`config.mk`:
```
export PLATFORM = ihp-sg13g2
export DESIGN_NAME = uart_rx_frame_deser_flat
export DESIGN_NICKNAME = d
export VERILOG_FILES = /design/src/rtl/uart_rx_frame_deser_if.sv /design/src/rtl/uart_rx_frame_deser.sv /design/src/flat_wrapper.sv
export SDC_FILE = /design/constraint.sdc
export NUM_CORES = 1
export LEC_CHECK = 0
export BUFFER_PORTS_ARGS = -buffer_cell sg13g2_buf_2
export CAP_MARGIN = 40
export CORE_AREA = 18 18 85 88
export CTS_BUF_LIST = sg13g2_buf_16
export DETAILED_ROUTE_END_ITERATION = 8
export DIE_AREA = 0 0 103 106
export MAX_ROUTING_LAYER = Metal4
export PLACE_DENSITY = 0.8
export SYNTH_ARGS = -nofsm -noshare
export SYNTH_HDL_FRONTEND = slang
export SYNTH_SLANG_ARGS = --single-unit
```
`constraint.sdc`:
```
create_clock -name clk -period 2.23 [get_ports clk]
set_input_delay 0.5575 -clock clk [delete_from_list [all_inputs] [get_ports clk]]
set_output_delay 0.5575 -clock clk [all_outputs]
set_load 0.02 [all_outputs]
```
`src/rtl/uart_rx_frame_deser_if.sv`:
```
// Bundle of the deserializer's control, sampler and consumer signals.
//   master : the environment side (drives sampler strobes, enables and ack)
//   slave  : the deserializer side (drives frame data, status and error flags)
interface uart_rx_frame_deser_if #(
  parameter int unsigned DATA_WIDTH = 8
);
  logic                  deser_en;
  logic                  sampled_bit;
  logic                  data_sampled;
  logic                  par_en;
  logic                  par_typ;
  logic                  data_ack;
  logic [DATA_WIDTH-1:0] p_data;
  logic                  data_valid;
  logic                  par_err;
  logic                  stp_err;
  logic                  overrun_err;
  logic                  busy;

  modport master (
    output deser_en, sampled_bit, data_sampled, par_en, par_typ, data_ack,
    input  p_data, data_valid, par_err, stp_err, overrun_err, busy
  );

  modport slave (
    input  deser_en, sampled_bit, data_sampled, par_en, par_typ, data_ack,
    output p_data, data_valid, par_err, stp_err, overrun_err, busy
  );
endinterface

```
`src/rtl/uart_rx_frame_deser.sv`:
```
// UART receive frame deserializer. Consumes one sampled bit per data_sampled
// strobe, assembles start/data/parity/stop, and presents good frames on p_data
// with a data_valid/data_ack handshake.
// Ports:
//   clk  - sole clock, rising edge
//   rst  - asynchronous active-low reset
//   bus  - slave modport: deser_en, sampled_bit, data_sampled, par_en, par_typ,
//          data_ack in; p_data, data_valid, par_err, stp_err, overrun_err, busy out
module uart_rx_frame_deser #(
  parameter int unsigned DATA_WIDTH = 8,
  parameter int unsigned MSB_FIRST  = 0
) (
  input logic                  clk,
  input logic                  rst,
  uart_rx_frame_deser_if.slave bus
);
  localparam int unsigned CNT_W = $clog2(DATA_WIDTH + 1);

  typedef enum logic [1:0] {StIdle, StData, StParity, StStop} state_e;

  state_e                r_state, w_state;
  logic [CNT_W-1:0]      r_cnt, w_cnt;
  logic [CNT_W-1:0]      w_idx;
  logic [DATA_WIDTH-1:0] r_shift, w_shift;
  logic [DATA_WIDTH-1:0] r_p_data, w_p_data;
  logic                  r_par_en, w_par_en;
  logic                  r_par_typ, w_par_typ;
  logic                  r_par_bad, w_par_bad;
  logic                  r_data_valid, w_data_valid;
  logic                  r_par_err, w_par_err;
  logic                  r_stp_err, w_stp_err;
  logic                  r_overrun, w_overrun;
  logic                  r_busy, w_busy;

  always_comb begin
    w_state      = r_state;
    w_cnt        = r_cnt;
    w_shift      = r_shift;
    w_p_data     = r_p_data;
    w_par_en     = r_par_en;
    w_par_typ    = r_par_typ;
    w_par_bad    = r_par_bad;
    w_data_valid = r_data_valid;
    w_par_err    = r_par_err;
    w_stp_err    = r_stp_err;
    w_overrun    = 1'b0;
    w_idx        = (MSB_FIRST != 0) ? CNT_W'(DATA_WIDTH - 1) - r_cnt : r_cnt;

    // Ack clears first; a good frame ending this cycle overrides it below.
    if (bus.data_ack) w_data_valid = 1'b0;

    if (!bus.deser_en) begin
      w_state = StIdle;
    end else if (bus.data_sampled) begin
      unique case (r_state)
        StIdle: begin
          if (!bus.sampled_bit) begin
            w_state   = StData;
            w_cnt     = '0;
            w_par_en  = bus.par_en;
            w_par_typ = bus.par_typ;
            w_par_bad = 1'b0;   // stays 0 when parity is disabled
          end
        end
        StData: begin
          for (int i = 0; i < int'(DATA_WIDTH); i++) begin
            if (w_idx == CNT_W'(i)) w_shift[i] = bus.sampled_bit;
          end
          w_cnt = r_cnt + 1'b1;
          if (r_cnt == CNT_W'(DATA_WIDTH - 1)) w_state = r_par_en ? StParity : StStop;
        end
        StParity: begin
          w_par_bad = ((^r_shift) ^ r_par_typ) != bus.sampled_bit;
          w_state   = StStop;
        end
        StStop: begin
          w_state   = StIdle;
          w_stp_err = ~bus.sampled_bit;
          w_par_err = r_par_bad;
          if (bus.sampled_bit && !r_par_bad) begin
            w_p_data     = r_shift;
            w_data_valid = 1'b1;
            w_overrun    = r_data_valid & ~bus.data_ack;
          end
        end
        default: w_state = StIdle;
      endcase
    end

    w_busy = (w_state != StIdle);
  end

  always_ff @(posedge clk or negedge rst) begin
    if (!rst) begin
      r_state      <= StIdle;
      r_cnt        <= '0;
      r_shift      <= '0;
      r_p_data     <= '0;
      r_par_en     <= 1'b0;
      r_par_typ    <= 1'b0;
      r_par_bad    <= 1'b0;
      r_data_valid <= 1'b0;
      r_par_err    <= 1'b0;
      r_stp_err    <= 1'b0;
      r_overrun    <= 1'b0;
      r_busy       <= 1'b0;
    end else begin
      r_state      <= w_state;
      r_cnt        <= w_cnt;
      r_shift      <= w_shift;
      r_p_data     <= w_p_data;
      r_par_en     <= w_par_en;
      r_par_typ    <= w_par_typ;
      r_par_bad    <= w_par_bad;
      r_data_valid <= w_data_valid;
      r_par_err    <= w_par_err;
      r_stp_err    <= w_stp_err;
      r_overrun    <= w_overrun;
      r_busy       <= w_busy;
    end
  end

  assign bus.p_data      = r_p_data;
  assign bus.data_valid  = r_data_valid;
  assign bus.par_err     = r_par_err;
  assign bus.stp_err     = r_stp_err;
  assign bus.overrun_err = r_overrun;
  assign bus.busy        = r_busy;
endmodule

```
`src/flat_wrapper.sv`:
```
// flat-port wrapper written by rule: the top's interface ports become plain ports
module uart_rx_frame_deser_flat 
#(
  parameter int unsigned DATA_WIDTH = 8,
  parameter int unsigned MSB_FIRST  = 0
)
  (clk, rst, bus_deser_en, bus_sampled_bit, bus_data_sampled, bus_par_en, bus_par_typ, bus_data_ack, bus_p_data, bus_data_valid, bus_par_err, bus_stp_err, bus_overrun_err, bus_busy);
  uart_rx_frame_deser_if #(.DATA_WIDTH(DATA_WIDTH)) bus_i ();
  input logic clk;
  input logic rst;
  input wire logic [$bits(bus_i.deser_en)-1:0] bus_deser_en;
  input wire logic [$bits(bus_i.sampled_bit)-1:0] bus_sampled_bit;
  input wire logic [$bits(bus_i.data_sampled)-1:0] bus_data_sampled;
  input wire logic [$bits(bus_i.par_en)-1:0] bus_par_en;
  input wire logic [$bits(bus_i.par_typ)-1:0] bus_par_typ;
  input wire logic [$bits(bus_i.data_ack)-1:0] bus_data_ack;
  output wire logic [$bits(bus_i.p_data)-1:0] bus_p_data;
  output wire logic [$bits(bus_i.data_valid)-1:0] bus_data_valid;
  output wire logic [$bits(bus_i.par_err)-1:0] bus_par_err;
  output wire logic [$bits(bus_i.stp_err)-1:0] bus_stp_err;
  output wire logic [$bits(bus_i.overrun_err)-1:0] bus_overrun_err;
  output wire logic [$bits(bus_i.busy)-1:0] bus_busy;
  assign bus_i.deser_en = bus_deser_en;
  assign bus_i.sampled_bit = bus_sampled_bit;
  assign bus_i.data_sampled = bus_data_sampled;
  assign bus_i.par_en = bus_par_en;
  assign bus_i.par_typ = bus_par_typ;
  assign bus_i.data_ack = bus_data_ack;
  assign bus_p_data = bus_i.p_data;
  assign bus_data_valid = bus_i.data_valid;
  assign bus_par_err = bus_i.par_err;
  assign bus_stp_err = bus_i.stp_err;
  assign bus_overrun_err = bus_i.overrun_err;
  assign bus_busy = bus_i.busy;
  uart_rx_frame_deser #(.DATA_WIDTH(DATA_WIDTH), .MSB_FIRST(MSB_FIRST)) u_core (.clk(clk), .rst(rst), .bus(bus_i));
endmodule
```
`ihp-sg13g2_excerpts/config.mk`:
```
# From ihp-sg13g2/config.mk (excerpt)
# A value set with ?= is a default, which the design's own settings replace.
export DONT_USE_CELLS += \
sg13g2_lgcp_1 \
sg13g2_sighold \
sg13g2_slgcp_1 \
sg13g2_dfrbp_2
export CORE_MARGIN ?= 17.5
export PLACE_DENSITY ?= 0.65
export MIN_ROUTING_LAYER    ?= Metal2
export MAX_ROUTING_LAYER    ?= Metal5
```
`ihp-sg13g2_excerpts/tech.lef`:
```
# From ihp-sg13g2/lef/sg13g2_tech.lef (excerpt)
LAYER Metal1
  TYPE ROUTING ;
  DIRECTION HORIZONTAL ;
  PITCH 0.42 ;
  WIDTH 0.16 ;
END Metal1
LAYER Metal2
  TYPE ROUTING ;
  DIRECTION VERTICAL ;
  PITCH 0.48 ;
  WIDTH 0.20 ;
END Metal2
LAYER Metal3
  TYPE ROUTING ;
  DIRECTION HORIZONTAL ;
  PITCH 0.42 ;
  WIDTH 0.20 ;
END Metal3
LAYER Metal4
  TYPE ROUTING ;
  DIRECTION VERTICAL ;
  PITCH 0.48 ;
  WIDTH 0.20 ;
END Metal4
LAYER Metal5
  TYPE ROUTING ;
  DIRECTION HORIZONTAL ;
  PITCH 0.42 ;
  WIDTH 0.20 ;
END Metal5
# From ihp-sg13g2/lef/sg13g2_stdcell.lef (excerpt)
SITE CoreSite
  CLASS CORE ;
  SIZE 0.48 BY 3.78 ;
END CoreSite
```
`ihp-sg13g2_excerpts/setRC.tcl`:
```
# From ihp-sg13g2/setRC.tcl (excerpt)
# Resistance in kohm and capacitance in pF, per um of wire. Final timing uses extracted values instead.
set_layer_rc -layer Metal2 -resistance 2.53519E-03 -capacitance 1.69121E-04
set_layer_rc -layer Metal3 -resistance 1.54329E-03 -capacitance 1.82832E-04
set_layer_rc -layer Metal4 -resistance 6.31424E-04 -capacitance 1.66454E-04
set_layer_rc -layer Metal5 -resistance 6.84051E-04 -capacitance 8.57431E-05
set_wire_rc -signal -resistance 2.07259E-03 -capacitance 1.73072E-04
set_wire_rc -clock -resistance 2.48603E-03 -capacitance 1.44812E-04
```
`ihp-sg13g2_excerpts/cells.lib`:
```
/* Parts of the Liberty data used for synthesis and timing (excerpt, values as in the source).
   Cells: for some kinds of gate, the type with the most instances after synthesis of run 1. Some
   cells of the worst setup path after layout of run 1 are included. Some of that path's arcs have
   their delay table, in full. The other tables are samples, cut to their first index points. Other
   cells, attributes and tables are omitted. */
/* ihp-sg13g2/lib/sg13g2_stdcell_typ_1p20V_25C.lib */
library (sg13g2_stdcell_typ_1p20V_25C) {
  delay_model : table_lookup;
  capacitive_load_unit (1,pf);
  leakage_power_unit : "1pW";
  time_unit : "1ns";
  voltage_unit : "1V";
  nom_temperature : 25;
  nom_voltage : 1.2;
  operating_conditions (sg13g2_stdcell_typ_1p20V_25C) {
    process : 1;
    temperature : 25;
    voltage : 1.2;
  }
  lu_table_template (TIMING_DELAY_7x7ds1) {
    variable_1 : input_net_transition;
    variable_2 : total_output_net_capacitance;
  }
  power_lut_template (passive_POWER_7x1ds1) {
    variable_1 : input_transition_time;
  }
  cell (sg13g2_buf_2) {
    area : 9.072;
    pin (X) {
      direction : "output";
      function : "A";
      max_capacitance : 0.6;
      timing () {
        related_pin : "A";
        timing_sense : positive_unate;
        timing_type : combinational;
        cell_rise (TIMING_DELAY_7x7ds1) {
          index_1 ("0.0186, 0.0966, 0.174, 0.3294, 0.6408, 1.263, 2.5074");
          index_2 ("0.001, 0.0468, 0.078, 0.1296, 0.216, 0.36, 0.6");
          values ( \
            "0.0560683, 0.126202, 0.169967, 0.241918, 0.362315, 0.562233, 0.895548", \
            "0.0935084, 0.164723, 0.20844, 0.280341, 0.400506, 0.601202, 0.934418", \
            "0.117733, 0.190429, 0.234213, 0.306203, 0.42641, 0.626761, 0.960431", \
            "0.152792, 0.229717, 0.272788, 0.344359, 0.46425, 0.664215, 0.997503", \
            "0.200937, 0.287749, 0.330368, 0.401223, 0.520785, 0.719891, 1.05289", \
            "0.26609, 0.368462, 0.411913, 0.48229, 0.601108, 0.800279, 1.13212", \
            "0.354724, 0.48041, 0.528316, 0.600564, 0.719995, 0.917843, 1.24889" \
          );
        }
      }
    }
    pin (A) {
      direction : "input";
      capacitance : 0.00261926;
    }
  }
  cell (sg13g2_dfrbpq_1) {
    area : 48.9888;
    cell_leakage_power : 510.516;
    pin (Q) {
      direction : "output";
      function : "IQ";
      max_capacitance : 0.3;
    }
    pin (CLK) {
      direction : "input";
      capacitance : 0.00276968;
      internal_power () {
        rise_power (passive_POWER_7x1ds1) {
          index_1 ("0.0186, 0.0966");
          values ( \
            "0.0110468, 0.0106605" \
          );
        }
      }
    }
    pin (D) {
      direction : "input";
      capacitance : 0.00141962;
    }
    pin (RESET_B) {
      direction : "input";
      capacitance : 0.00508666;
    }
    ff (IQ,IQN) {
      clear : "RESET_B'";
      clocked_on : "CLK";
      next_state : "D";
    }
  }
  cell (sg13g2_mux2_1) {
    area : 18.144;
    cell_leakage_power : 246.339;
    pin (X) {
      direction : "output";
      function : "(!S*A0)+(S*A1)";
      max_capacitance : 0.3;
    }
    pin (A0) {
      direction : "input";
      capacitance : 0.00278055;
    }
    pin (A1) {
      direction : "input";
      capacitance : 0.00288461;
    }
    pin (S) {
      direction : "input";
      capacitance : 0.00505031;
    }
  }
  cell (sg13g2_nand2_1) {
    area : 7.2576;
    cell_leakage_power : 81.2456;
    pin (Y) {
      direction : "output";
      function : "!(A*B)";
      max_capacitance : 0.3;
    }
    pin (A) {
      direction : "input";
      capacitance : 0.00288593;
    }
    pin (B) {
      direction : "input";
      capacitance : 0.00297812;
    }
  }
  cell (sg13g2_nand4_1) {
    area : 10.8864;
    pin (Y) {
      direction : "output";
      function : "!(A*B*C*D)";
      max_capacitance : 0.3;
      timing () {
        related_pin : "C";
        timing_sense : negative_unate;
        timing_type : combinational;
        cell_fall (TIMING_DELAY_7x7ds1) {
          index_1 ("0.0186, 0.0966, 0.174, 0.3294, 0.6408, 1.263, 2.5074");
          index_2 ("0.001, 0.0234, 0.039, 0.0648, 0.108, 0.18, 0.3");
          values ( \
            "0.0791897, 0.257114, 0.379621, 0.581898, 0.920276, 1.48483, 2.42468", \
            "0.10484, 0.287102, 0.410026, 0.612881, 0.951772, 1.51633, 2.45636", \
            "0.122763, 0.31317, 0.436788, 0.639716, 0.978718, 1.5433, 2.48382", \
            "0.149237, 0.359991, 0.487556, 0.692292, 1.03187, 1.59691, 2.53813", \
            "0.184844, 0.43981, 0.57861, 0.793643, 1.13878, 1.70466, 2.64554", \
            "0.231357, 0.56474, 0.728882, 0.968928, 1.3381, 1.91894, 2.86522", \
            "0.305536, 0.750595, 0.96008, 1.24848, 1.67121, 2.30329, 3.28792" \
          );
        }
      }
    }
    pin (A) {
      direction : "input";
      capacitance : 0.00287103;
    }
    pin (B) {
      direction : "input";
      capacitance : 0.00301034;
    }
    pin (C) {
      direction : "input";
      capacitance : 0.00302907;
    }
    pin (D) {
      direction : "input";
      capacitance : 0.00299934;
    }
  }
  cell (sg13g2_o21ai_1) {
    area : 9.072;
    cell_leakage_power : 126.64;
    pin (Y) {
      direction : "output";
      function : "!((A1+A2)*B1)";
      max_capacitance : 0.3;
    }
    pin (A1) {
      direction : "input";
      capacitance : 0.00337155;
    }
    pin (A2) {
      direction : "input";
      capacitance : 0.0033406;
    }
    pin (B1) {
      direction : "input";
      capacitance : 0.00320963;
    }
  }
}
```
The excerpt's cells in the synthesized netlist of run 1

Cells by type:

| cell             | count | area of all instances (um^2) |
|---|---|---|
| dfrbpq_1         | 30    | 1,469.7 |
| nand2_1          | 16    | 116.1 |
| mux2_1           | 15    | 272.2 |
| o21ai_1          | 11    | 99.8 |
| nand4_1          | 3     | 32.7 |
| other types (18) | 55    | 555.2 |
| total            | 130   | 2,545.6 |

Slew, load and delay along the final worst setup path of run 1

With extracted wires. A load is pins plus wire; the timer also models wire resistance, so a delay can differ from the table's value at that load.

Path type: input to register
Arrival at the input port: 0.5575 ns

Arcs:

| cell    | timing arc | transitions  | input wire delay (ns) | input slew (ns) | fanout | output load (pF) | cell delay (ns) | output arrival (ns) |
|---|---|---|---|---|---|---|---|---|
| buf_2   | A -> X     | rise -> rise | 0.0000                | 0.0001          | 8      | 0.0305           | 0.0919          | 0.6495 |
| nand4_1 | C -> Y     | rise -> fall | 0.0005                | 0.0709          | 4      | 0.0241           | 0.2828          | 0.9328 |
| nor3_2  | C -> Y     | fall -> rise | 0.0003                | 0.2872          | 2      | 0.0105           | 0.1515          | 1.0846 |
| buf_1   | A -> X     | rise -> rise | 0.0001                | 0.1337          | 8      | 0.0526           | 0.2405          | 1.3251 |
| mux2_1  | S -> X     | rise -> fall | 0.0009                | 0.2186          | 1      | 0.0048           | 0.2133          | 1.5394 |

Data arrival time: 1.5394 ns
Data required time: 2.2653 ns
Slack: 0.7259 ns

==> implementation parameters, run 1 <==
Parameter                              Value

Run status
  Run status    finished clean

Logic synthesis
  Post-synth top area share    57.7%
  Mapped cell area    2550 sq um
  Number of distinct library cells after synthesis    23
  Most area-hungry cell type in the Yosys netlist    dfrbpq_1
  Dominant synthesized flop cell    dfrbpq_1
  Net count after synthesis    138
  Number of instances in the synthesized netlist    130
  YS warnings    1
  Seq/Total Area, Yosys    57.7%
  Synthesized flop and latch total    30
  Post-synthesis area per instance    19.6 sq um
  Cell types occupying the most area after synthesis    dfrbpq_1 58%, mux2_1 11%, xnor2_1 5.1%

Timing
  Final min period    1.50 ns
  Pins Over Slew Limit    0
  Setup tns final    0 ns
  Slew Limit Headroom    88.5%
  Share of the clock period used by the worst path    67.4%
  Timing-limited maximum frequency    665 MHz
  Final hold vios    0
  WHS    0.289 ns
  Worst Max-Slew Pin Slew    0.287 ns
  Clk_skew    0.00122 ns
  RSZ-0062 raised after global routing    false
  Setup violation total in the final timing report    0
  Number of max-fanout violations in the final report    0

Global route
  Maximum number of pins on one net before global-route repair    9
  Global-route total usage across every layer    8.23%
  Number of global-route vias before repair    1053
  First-pass GRT wire length    6.61 mm
  Global route total overflow    0
  Initial antenna violation count    0

Final layout
  Summed area of non-filler cells in the final layout    3170 sq um
  Share of cells above drive strength 1    19.3%
  Commonest cells after routing, fill and taps aside    30 x dfrbpq_1, 20 x buf_2, 16 x nand2_1
  Antenna diodes    0
  Total of fill cells in the finished design    199
  Number of nets in the layout    174
  Most common cell after layout, fill and taps aside    dfrbpq_1
  Area growth from synthesis to layout    24.4%
  Fin util    69.7%

Setup path
  Largest stage delay on the critical path    0.28 ns
  Worst-path cell with the longest stage delay    nand4_1
  Endpoint arrival time on the critical path    1.54 ns
  Critical Setup Path Class    in -> reg
  Worst path required time    2.27 ns
  Largest fanout on the critical path    8
  Count of buffer and inverter cells on the critical path    2
  Kind of end point of the critical path    flip-flop
  CP Cell Sequence    buf_2 -> nand4_1 -> nor3_2 -> buf_1 -> mux2_1
  Gate family responsible for the most delay along the worst path    simple AND/OR/NAND/NOR gates
  Critical path launch point type    primary input

Floorplanning
  I/O Pins    21
  Initial standard-cell utilization of the core    56.1%
  Chip height    106 um
  Floorplan die width    103 um
  Core footprint    4540 sq um
  Tapcell Cnt    0
  Full die area    10900 sq um
  FP Rows    18

Clock network
  Post-cts resize count    0
  Clock-pin slew reported for the worst setup and hold paths after clock tree synthesis    0.02 ns
  Clock tree from TritonCTS    built
  Worst-Skew Late Latency    0.16 ns
  Number of sinks handled by clock tree synthesis    30
  Max H-tree Level    3
  Number of buffers created by CTS    9
  Hold_buf cts    0
  Root buffer selected by CTS    buf_16
  Post-CTS Setup Inserts    0
  Clk buf depth    2

Routing
  Post-route antenna net violation count    0
  Detailed Route WL    4.05 mm
  Routed length on Metal4    52 um
  Wire length the detailed router placed on Metal2    2.26 mm
  Initial DRC Count    48
  Metal3 wire len    1.73 mm
  Routed via count divided by cell count    5.97
  Pre-Repair DR Iteration Count    4
  Total DRC errors in the routed layout    0
  Via Count    991
  Average routed wire per standard cell    24.4 um

Placed design
  Input/output buffers    20
  Detailed placer's ending HPWL    3.05 mm
  Post-placement cell area    2750 sq um
  Weighted congestion at the end of routability-driven global placement    0.584

Worst hold path
  Min-delay worst type    reg -> reg

Power
  P_leak    112 nW
  Power density normalized to cell area    567 nW/um^2
  Worst ir drop on vdd    2520 uV

Flow run
  MaxCap Viol Count    0
## report_power, final
part,switching [mW],internal (mW)
Clock,0.191,0.587
Combinational,0.0797,0.0806
Sequential,0.0427,0.815
Total,0.314,1.48
## worst register-to-register path, stage by stage, from the launching register on
cell      delay (ns)
dfrbpq_1        0.21
nand4_1         0.27
nor3_2          0.15
buf_1           0.24
mux2_1          0.21
## sequential cells by signal, indices dropped and copies added, names as in the netlist
register and cells:
u_core.bus.data_valid 1, u_core.r_par_en 1, u_core.bus.busy 1, u_core.bus.overrun_err 1, u_core.bus.stp_err 1, u_core.bus.par_err 1, u_core.r_state 2, u_core.r_par_typ 1
u_core.r_cnt 4, u_core.r_shift 8, u_core.r_par_bad 1, u_core.bus.p_data 8
## stage by stage
stage,worst slack (ns),instances,power [mW]
final,0.726,166,1.80
after global routing,0.673,166,1.85
after CTS,0.739,166,1.81
after detailed placement,0.592,155,1.02
after global placement,0.641,155,1.01
after floorplan,0.817,130,0.972
## layer usage
layer | global-route usage [%] | up-vias | part of all wire (%)
Metal3 | 8.67 | 11 | 43
Metal2 | 15.8 | 442 | 56
Metal5 | - | - | 0
Metal1 | - | 538 | -
Metal4 | 0 | 0 | 1.3
## Yosys cell counts, types with 2 or more instances
master and number:
a21oi_1 4, nand2b_1 9, inv_1 6, nor2_1 8
nand4_1 3, o21ai_1 11, dfrbpq_1 30, nor3_1 6
nand2_1 16, xnor2_1 9, buf_1 2, mux2_1 15
## cell families after synthesis
family	Yosys count	synth area share, %
buffers and inverters	9	2.78
AOI/OAI and AO/OA	17	6.27
muxes	16	11.5
DFF	30	57.7
and+or+nand+nor	49	16.6
xor gates and xnor gates	9	5.13
## final timing paths
check,start,end,slack (ns),cells past startpoint
max in group asynchronous,rst,u_core.r_shift[6]$_DFFE_PN0P_,1.14,3
worst min register to register,u_core.bus.stp_err$_DFFE_PN0P_,u_core.bus.stp_err$_DFFE_PN0P_,0.29,2
min in group asynchronous,rst,u_core.r_state[0]$_DFF_PN0_,0.58,1
worst max register to register,u_core.r_state[0]$_DFF_PN0_,u_core.bus.p_data[6]$_DFFE_PN0P_,1.02,4
worst max-delay path,bus_data_sampled,u_core.bus.p_data[6]$_DFFE_PN0P_,0.73,5
worst min-delay path,u_core.bus.stp_err$_DFFE_PN0P_,u_core.bus.stp_err$_DFFE_PN0P_,0.29,2
## cell type report
cell class	instances	area (sq um)	area share (%)
inverter	6	32.7	1.03
clock inverter	2	10.9	0.344
multi-input combinational	91	1010	31.7
sequential	30	1470	46.4
timing repair buffer	28	240	7.56
clock buffer	9	408	12.9
No activity file was read; power rests on OpenSTA's default activity.
==> run 2: changes to the inputs <==
--- a/config.mk
+++ b/config.mk
@@ -7,12 +7,12 @@
 export LEC_CHECK = 0
 export BUFFER_PORTS_ARGS = -buffer_cell sg13g2_buf_2
 export CAP_MARGIN = 40
-export CORE_AREA = 18 18 85 88
+export CORE_AREA = 18 18 87 90
 export CTS_BUF_LIST = sg13g2_buf_16
 export DETAILED_ROUTE_END_ITERATION = 8
-export DIE_AREA = 0 0 103 106
+export DIE_AREA = 0 0 105 108
 export MAX_ROUTING_LAYER = Metal4
-export PLACE_DENSITY = 0.8
+export PLACE_DENSITY = 0.76
 export SYNTH_ARGS = -nofsm -noshare
 export SYNTH_HDL_FRONTEND = slang
 export SYNTH_SLANG_ARGS = --single-unit
==> constraint.sdc (replaced) <==
create_clock -name clk -period 1.4 [get_ports clk]
set_input_delay 0.35 -clock clk [delete_from_list [all_inputs] [get_ports clk]]
set_output_delay 0.35 -clock clk [all_outputs]
set_load 0.02 [all_outputs]
==> implementation parameters, run 2 (synthesis gave the netlist of run 1 again) <==
Parameter                              Value

Setup path
  Largest fanout on the critical path    6 (-2)
  Critical path launch point type    flip-flop
  Worst path required time    1.44 ns (-0.83 ns)
  Critical Setup Path Class    reg -> reg
  Kind of end point of the critical path    flip-flop
  Worst reg-to-reg path cell count    4 (unchanged)
  Capturing point of the worst reg2reg path    u_core.r_shift[7]$_DFFE_PN0P_
  Endpoint arrival time on the critical path    1.15 ns (-0.39 ns)
  Reg2reg setup slack    0.28 ns (-0.74 ns)
  Worst reg2reg startpoint    u_core.r_cnt[2]$_DFFE_PN0P_
  Origin of the worst setup path    u_core.r_cnt[2]$_DFFE_PN0P_
  Capturing instance or port of the critical path    u_core.r_shift[7]$_DFFE_PN0P_

Routing
  Total DRC errors in the routed layout    0 (unchanged)
  Wire length the detailed router placed on Metal2    2.21 mm (-2.3%)
  Post-route antenna net violation count    0 (unchanged)
  Detailed Route WL    4.02 mm (-0.67%)
  Highest metal layer used by the detailed router    Metal4
  Pre-Repair DR Iteration Count    4 (unchanged)
  Initial DRC Count    55 (+15%)
  Metal3 wire len    1.73 mm (about the same)
  Routed via count divided by cell count    6.01 (+0.71%)
  Average routed wire per standard cell    24.1 um (-1.3%)
  Via Count    1004 (+1.3%)
  Routed length on Metal4    79 um (+52%)

Clock network
  Post-cts resize count    0 (unchanged)
  Hold_buf cts    0 (unchanged)
  Clk buf depth    2 (unchanged)
  Number of sinks handled by clock tree synthesis    30 (unchanged)
  Max H-tree Level    3 (unchanged)
  Worst-Skew Late Latency    0.16 ns (about the same)
  Clock tree from TritonCTS    built
  Number of buffers created by CTS    9 (unchanged)
  Post-CTS Setup Inserts    0 (unchanged)
  Clock-pin slew reported for the worst setup and hold paths after clock tree synthesis    0.02 ns (about the same)
  Root buffer selected by CTS    buf_16

Placed design
  Input/output buffers    20 (unchanged)
  Weighted congestion at the end of routability-driven global placement    0.594 (+1.8%)
  Post-placement cell area    2770 sq um (+0.86%)
  Dpl cells    156 (+0.65%)
  Post-Place Worst Slack    0.135 ns (-0.457 ns)
  Detailed placer's ending HPWL    3.13 mm (+2.5%)

Timing
  Share of the clock period used by the worst path    79.9%
  Number of max-fanout violations in the final report    0 (unchanged)
  Final min period    1.12 ns
  Slew Limit Headroom    89.0% (+0.44 points)
  Final hold vios    0 (unchanged)
  Worst Setup Slack, final    0.281 ns (-0.444 ns)
  Setup tns final    0 ns (unchanged)
  Clk_skew    0.00158 ns (+0.000358 ns)
  Timing-limited maximum frequency    894 MHz
  RSZ-0062 raised after global routing    false
  Setup violation total in the final timing report    0 (unchanged)
  Worst Max-Slew Pin Slew    0.276 ns (-0.0111 ns)
  Pins Over Slew Limit    0 (unchanged)

Global route
  Maximum number of pins on one net before global-route repair    9 (unchanged)
  Global-route total usage across every layer    7.60% (-0.63 points)
  Initial antenna violation count    0 (unchanged)
  Number of global-route vias before repair    1121 (+6.5%)
  First-pass GRT wire length    6.78 mm (+2.5%)
  Global route total overflow    0 (unchanged)

Run status
  Run status    finished clean

Power
  Power density normalized to cell area    897 nW/um^2 (+58%)
  P_leak    116 nW (+3.9%)
  Worst ir drop on vdd    4750 uV (+89%)

Floorplanning
  I/O Pins    21 (unchanged)
  Floorplan die width    105 um (+1.9%)
  Chip height    108 um (+1.9%)
  Initial standard-cell utilization of the core    54.5% (-1.6 points)
  Full die area    11300 sq um (+3.9%)
  FP Rows    18 (unchanged)
  Tapcell Cnt    0 (unchanged)
  Core footprint    4670 sq um (+2.9%)

Final layout
  Area of all sequential standard cells    1470 sq um (unchanged)
  Number of nets in the layout    175 (+0.57%)
  Total of fill cells in the finished design    220 (+11%)
  Summed area of non-filler cells in the final layout    3190 sq um (+0.75%)
  Share of cells above drive strength 1    19.8% (+0.48 points)
  Area of combinational cells with multiple inputs    1010 sq um (unchanged)
  Commonest cells after routing, fill and taps aside    30 x dfrbpq_1, 20 x buf_2, 16 x nand2_1
  Most common cell after layout, fill and taps aside    dfrbpq_1
  Antenna diodes    0 (unchanged)
  Area growth from synthesis to layout    25.3%
  Post-route insts no fill    167 (+0.60%)

Worst hold path
  Min-delay worst type    reg -> reg
  Origin of the worst min-delay path    u_core.bus.stp_err$_DFFE_PN0P_

Flow run
  MaxCap Viol Count    0 (unchanged)
==> run 2: worst min path at each step <==
| stage | end | cells past startpoint | slack, ns |
|---|---|---|---|
| after CTS | u_core.bus.stp_err$_DFFE_PN0P_ | 2 | 0.29 |
| after floorplan | u_core.r_shift[2]$_DFFE_PN0P_ | 2 | 0.28 |
| after global placement | u_core.bus.stp_err$_DFFE_PN0P_ | 2 | 0.27 |
| after global routing | u_core.bus.stp_err$_DFFE_PN0P_ | 2 | 0.31 |
| final | u_core.bus.stp_err$_DFFE_PN0P_ | 2 | 0.28 |
| after detailed placement | u_core.bus.stp_err$_DFFE_PN0P_ | 2 | 0.29 |
==> run 2: layout make-up <==
type | instances | area share (%)
clock inverter | 2 | 0.341
timing repair buffer | 29 | 8.25
inverter | 6 | 1.02
clock buffer | 9 | 12.8
sequential | 30 | 46.1
multi-input combinational | 91 | 31.5
==> run 2: per-layer routing <==
layer   up-vias  global-route usage [%]
Metal3       15                    8.53
Metal4        0                       0
Metal1      540                       -
Metal5        -                       -
Metal2      449                    14.0
==> run 2: report_power, final <==
part	switching (mW)	internal, mW	total (mW)
clock network	0.309	0.935	1.24
logic	0.127	0.128	0.256
registers	0.0634	1.30	1.36
total	0.500	2.36	2.86
==> run 2: stage by stage <==
step	power, mW	util [%]	hold slack [ns]
after global placement	1.61	59.3	0.272
after global routing	2.96	68.3	0.309
after floorplan	1.55	-	0.280
after CTS	2.88	68.3	0.291
after detailed placement	1.62	59.3	0.285
final	2.86	68.3	0.284
==> run 2: critical path: stages, from the launching register on <==
cell and delay, ns:
dfrbpq_1 0.22, nor2b_1 0.18, nand3_1 0.20, nor3_1 0.20, mux2_1 0.20
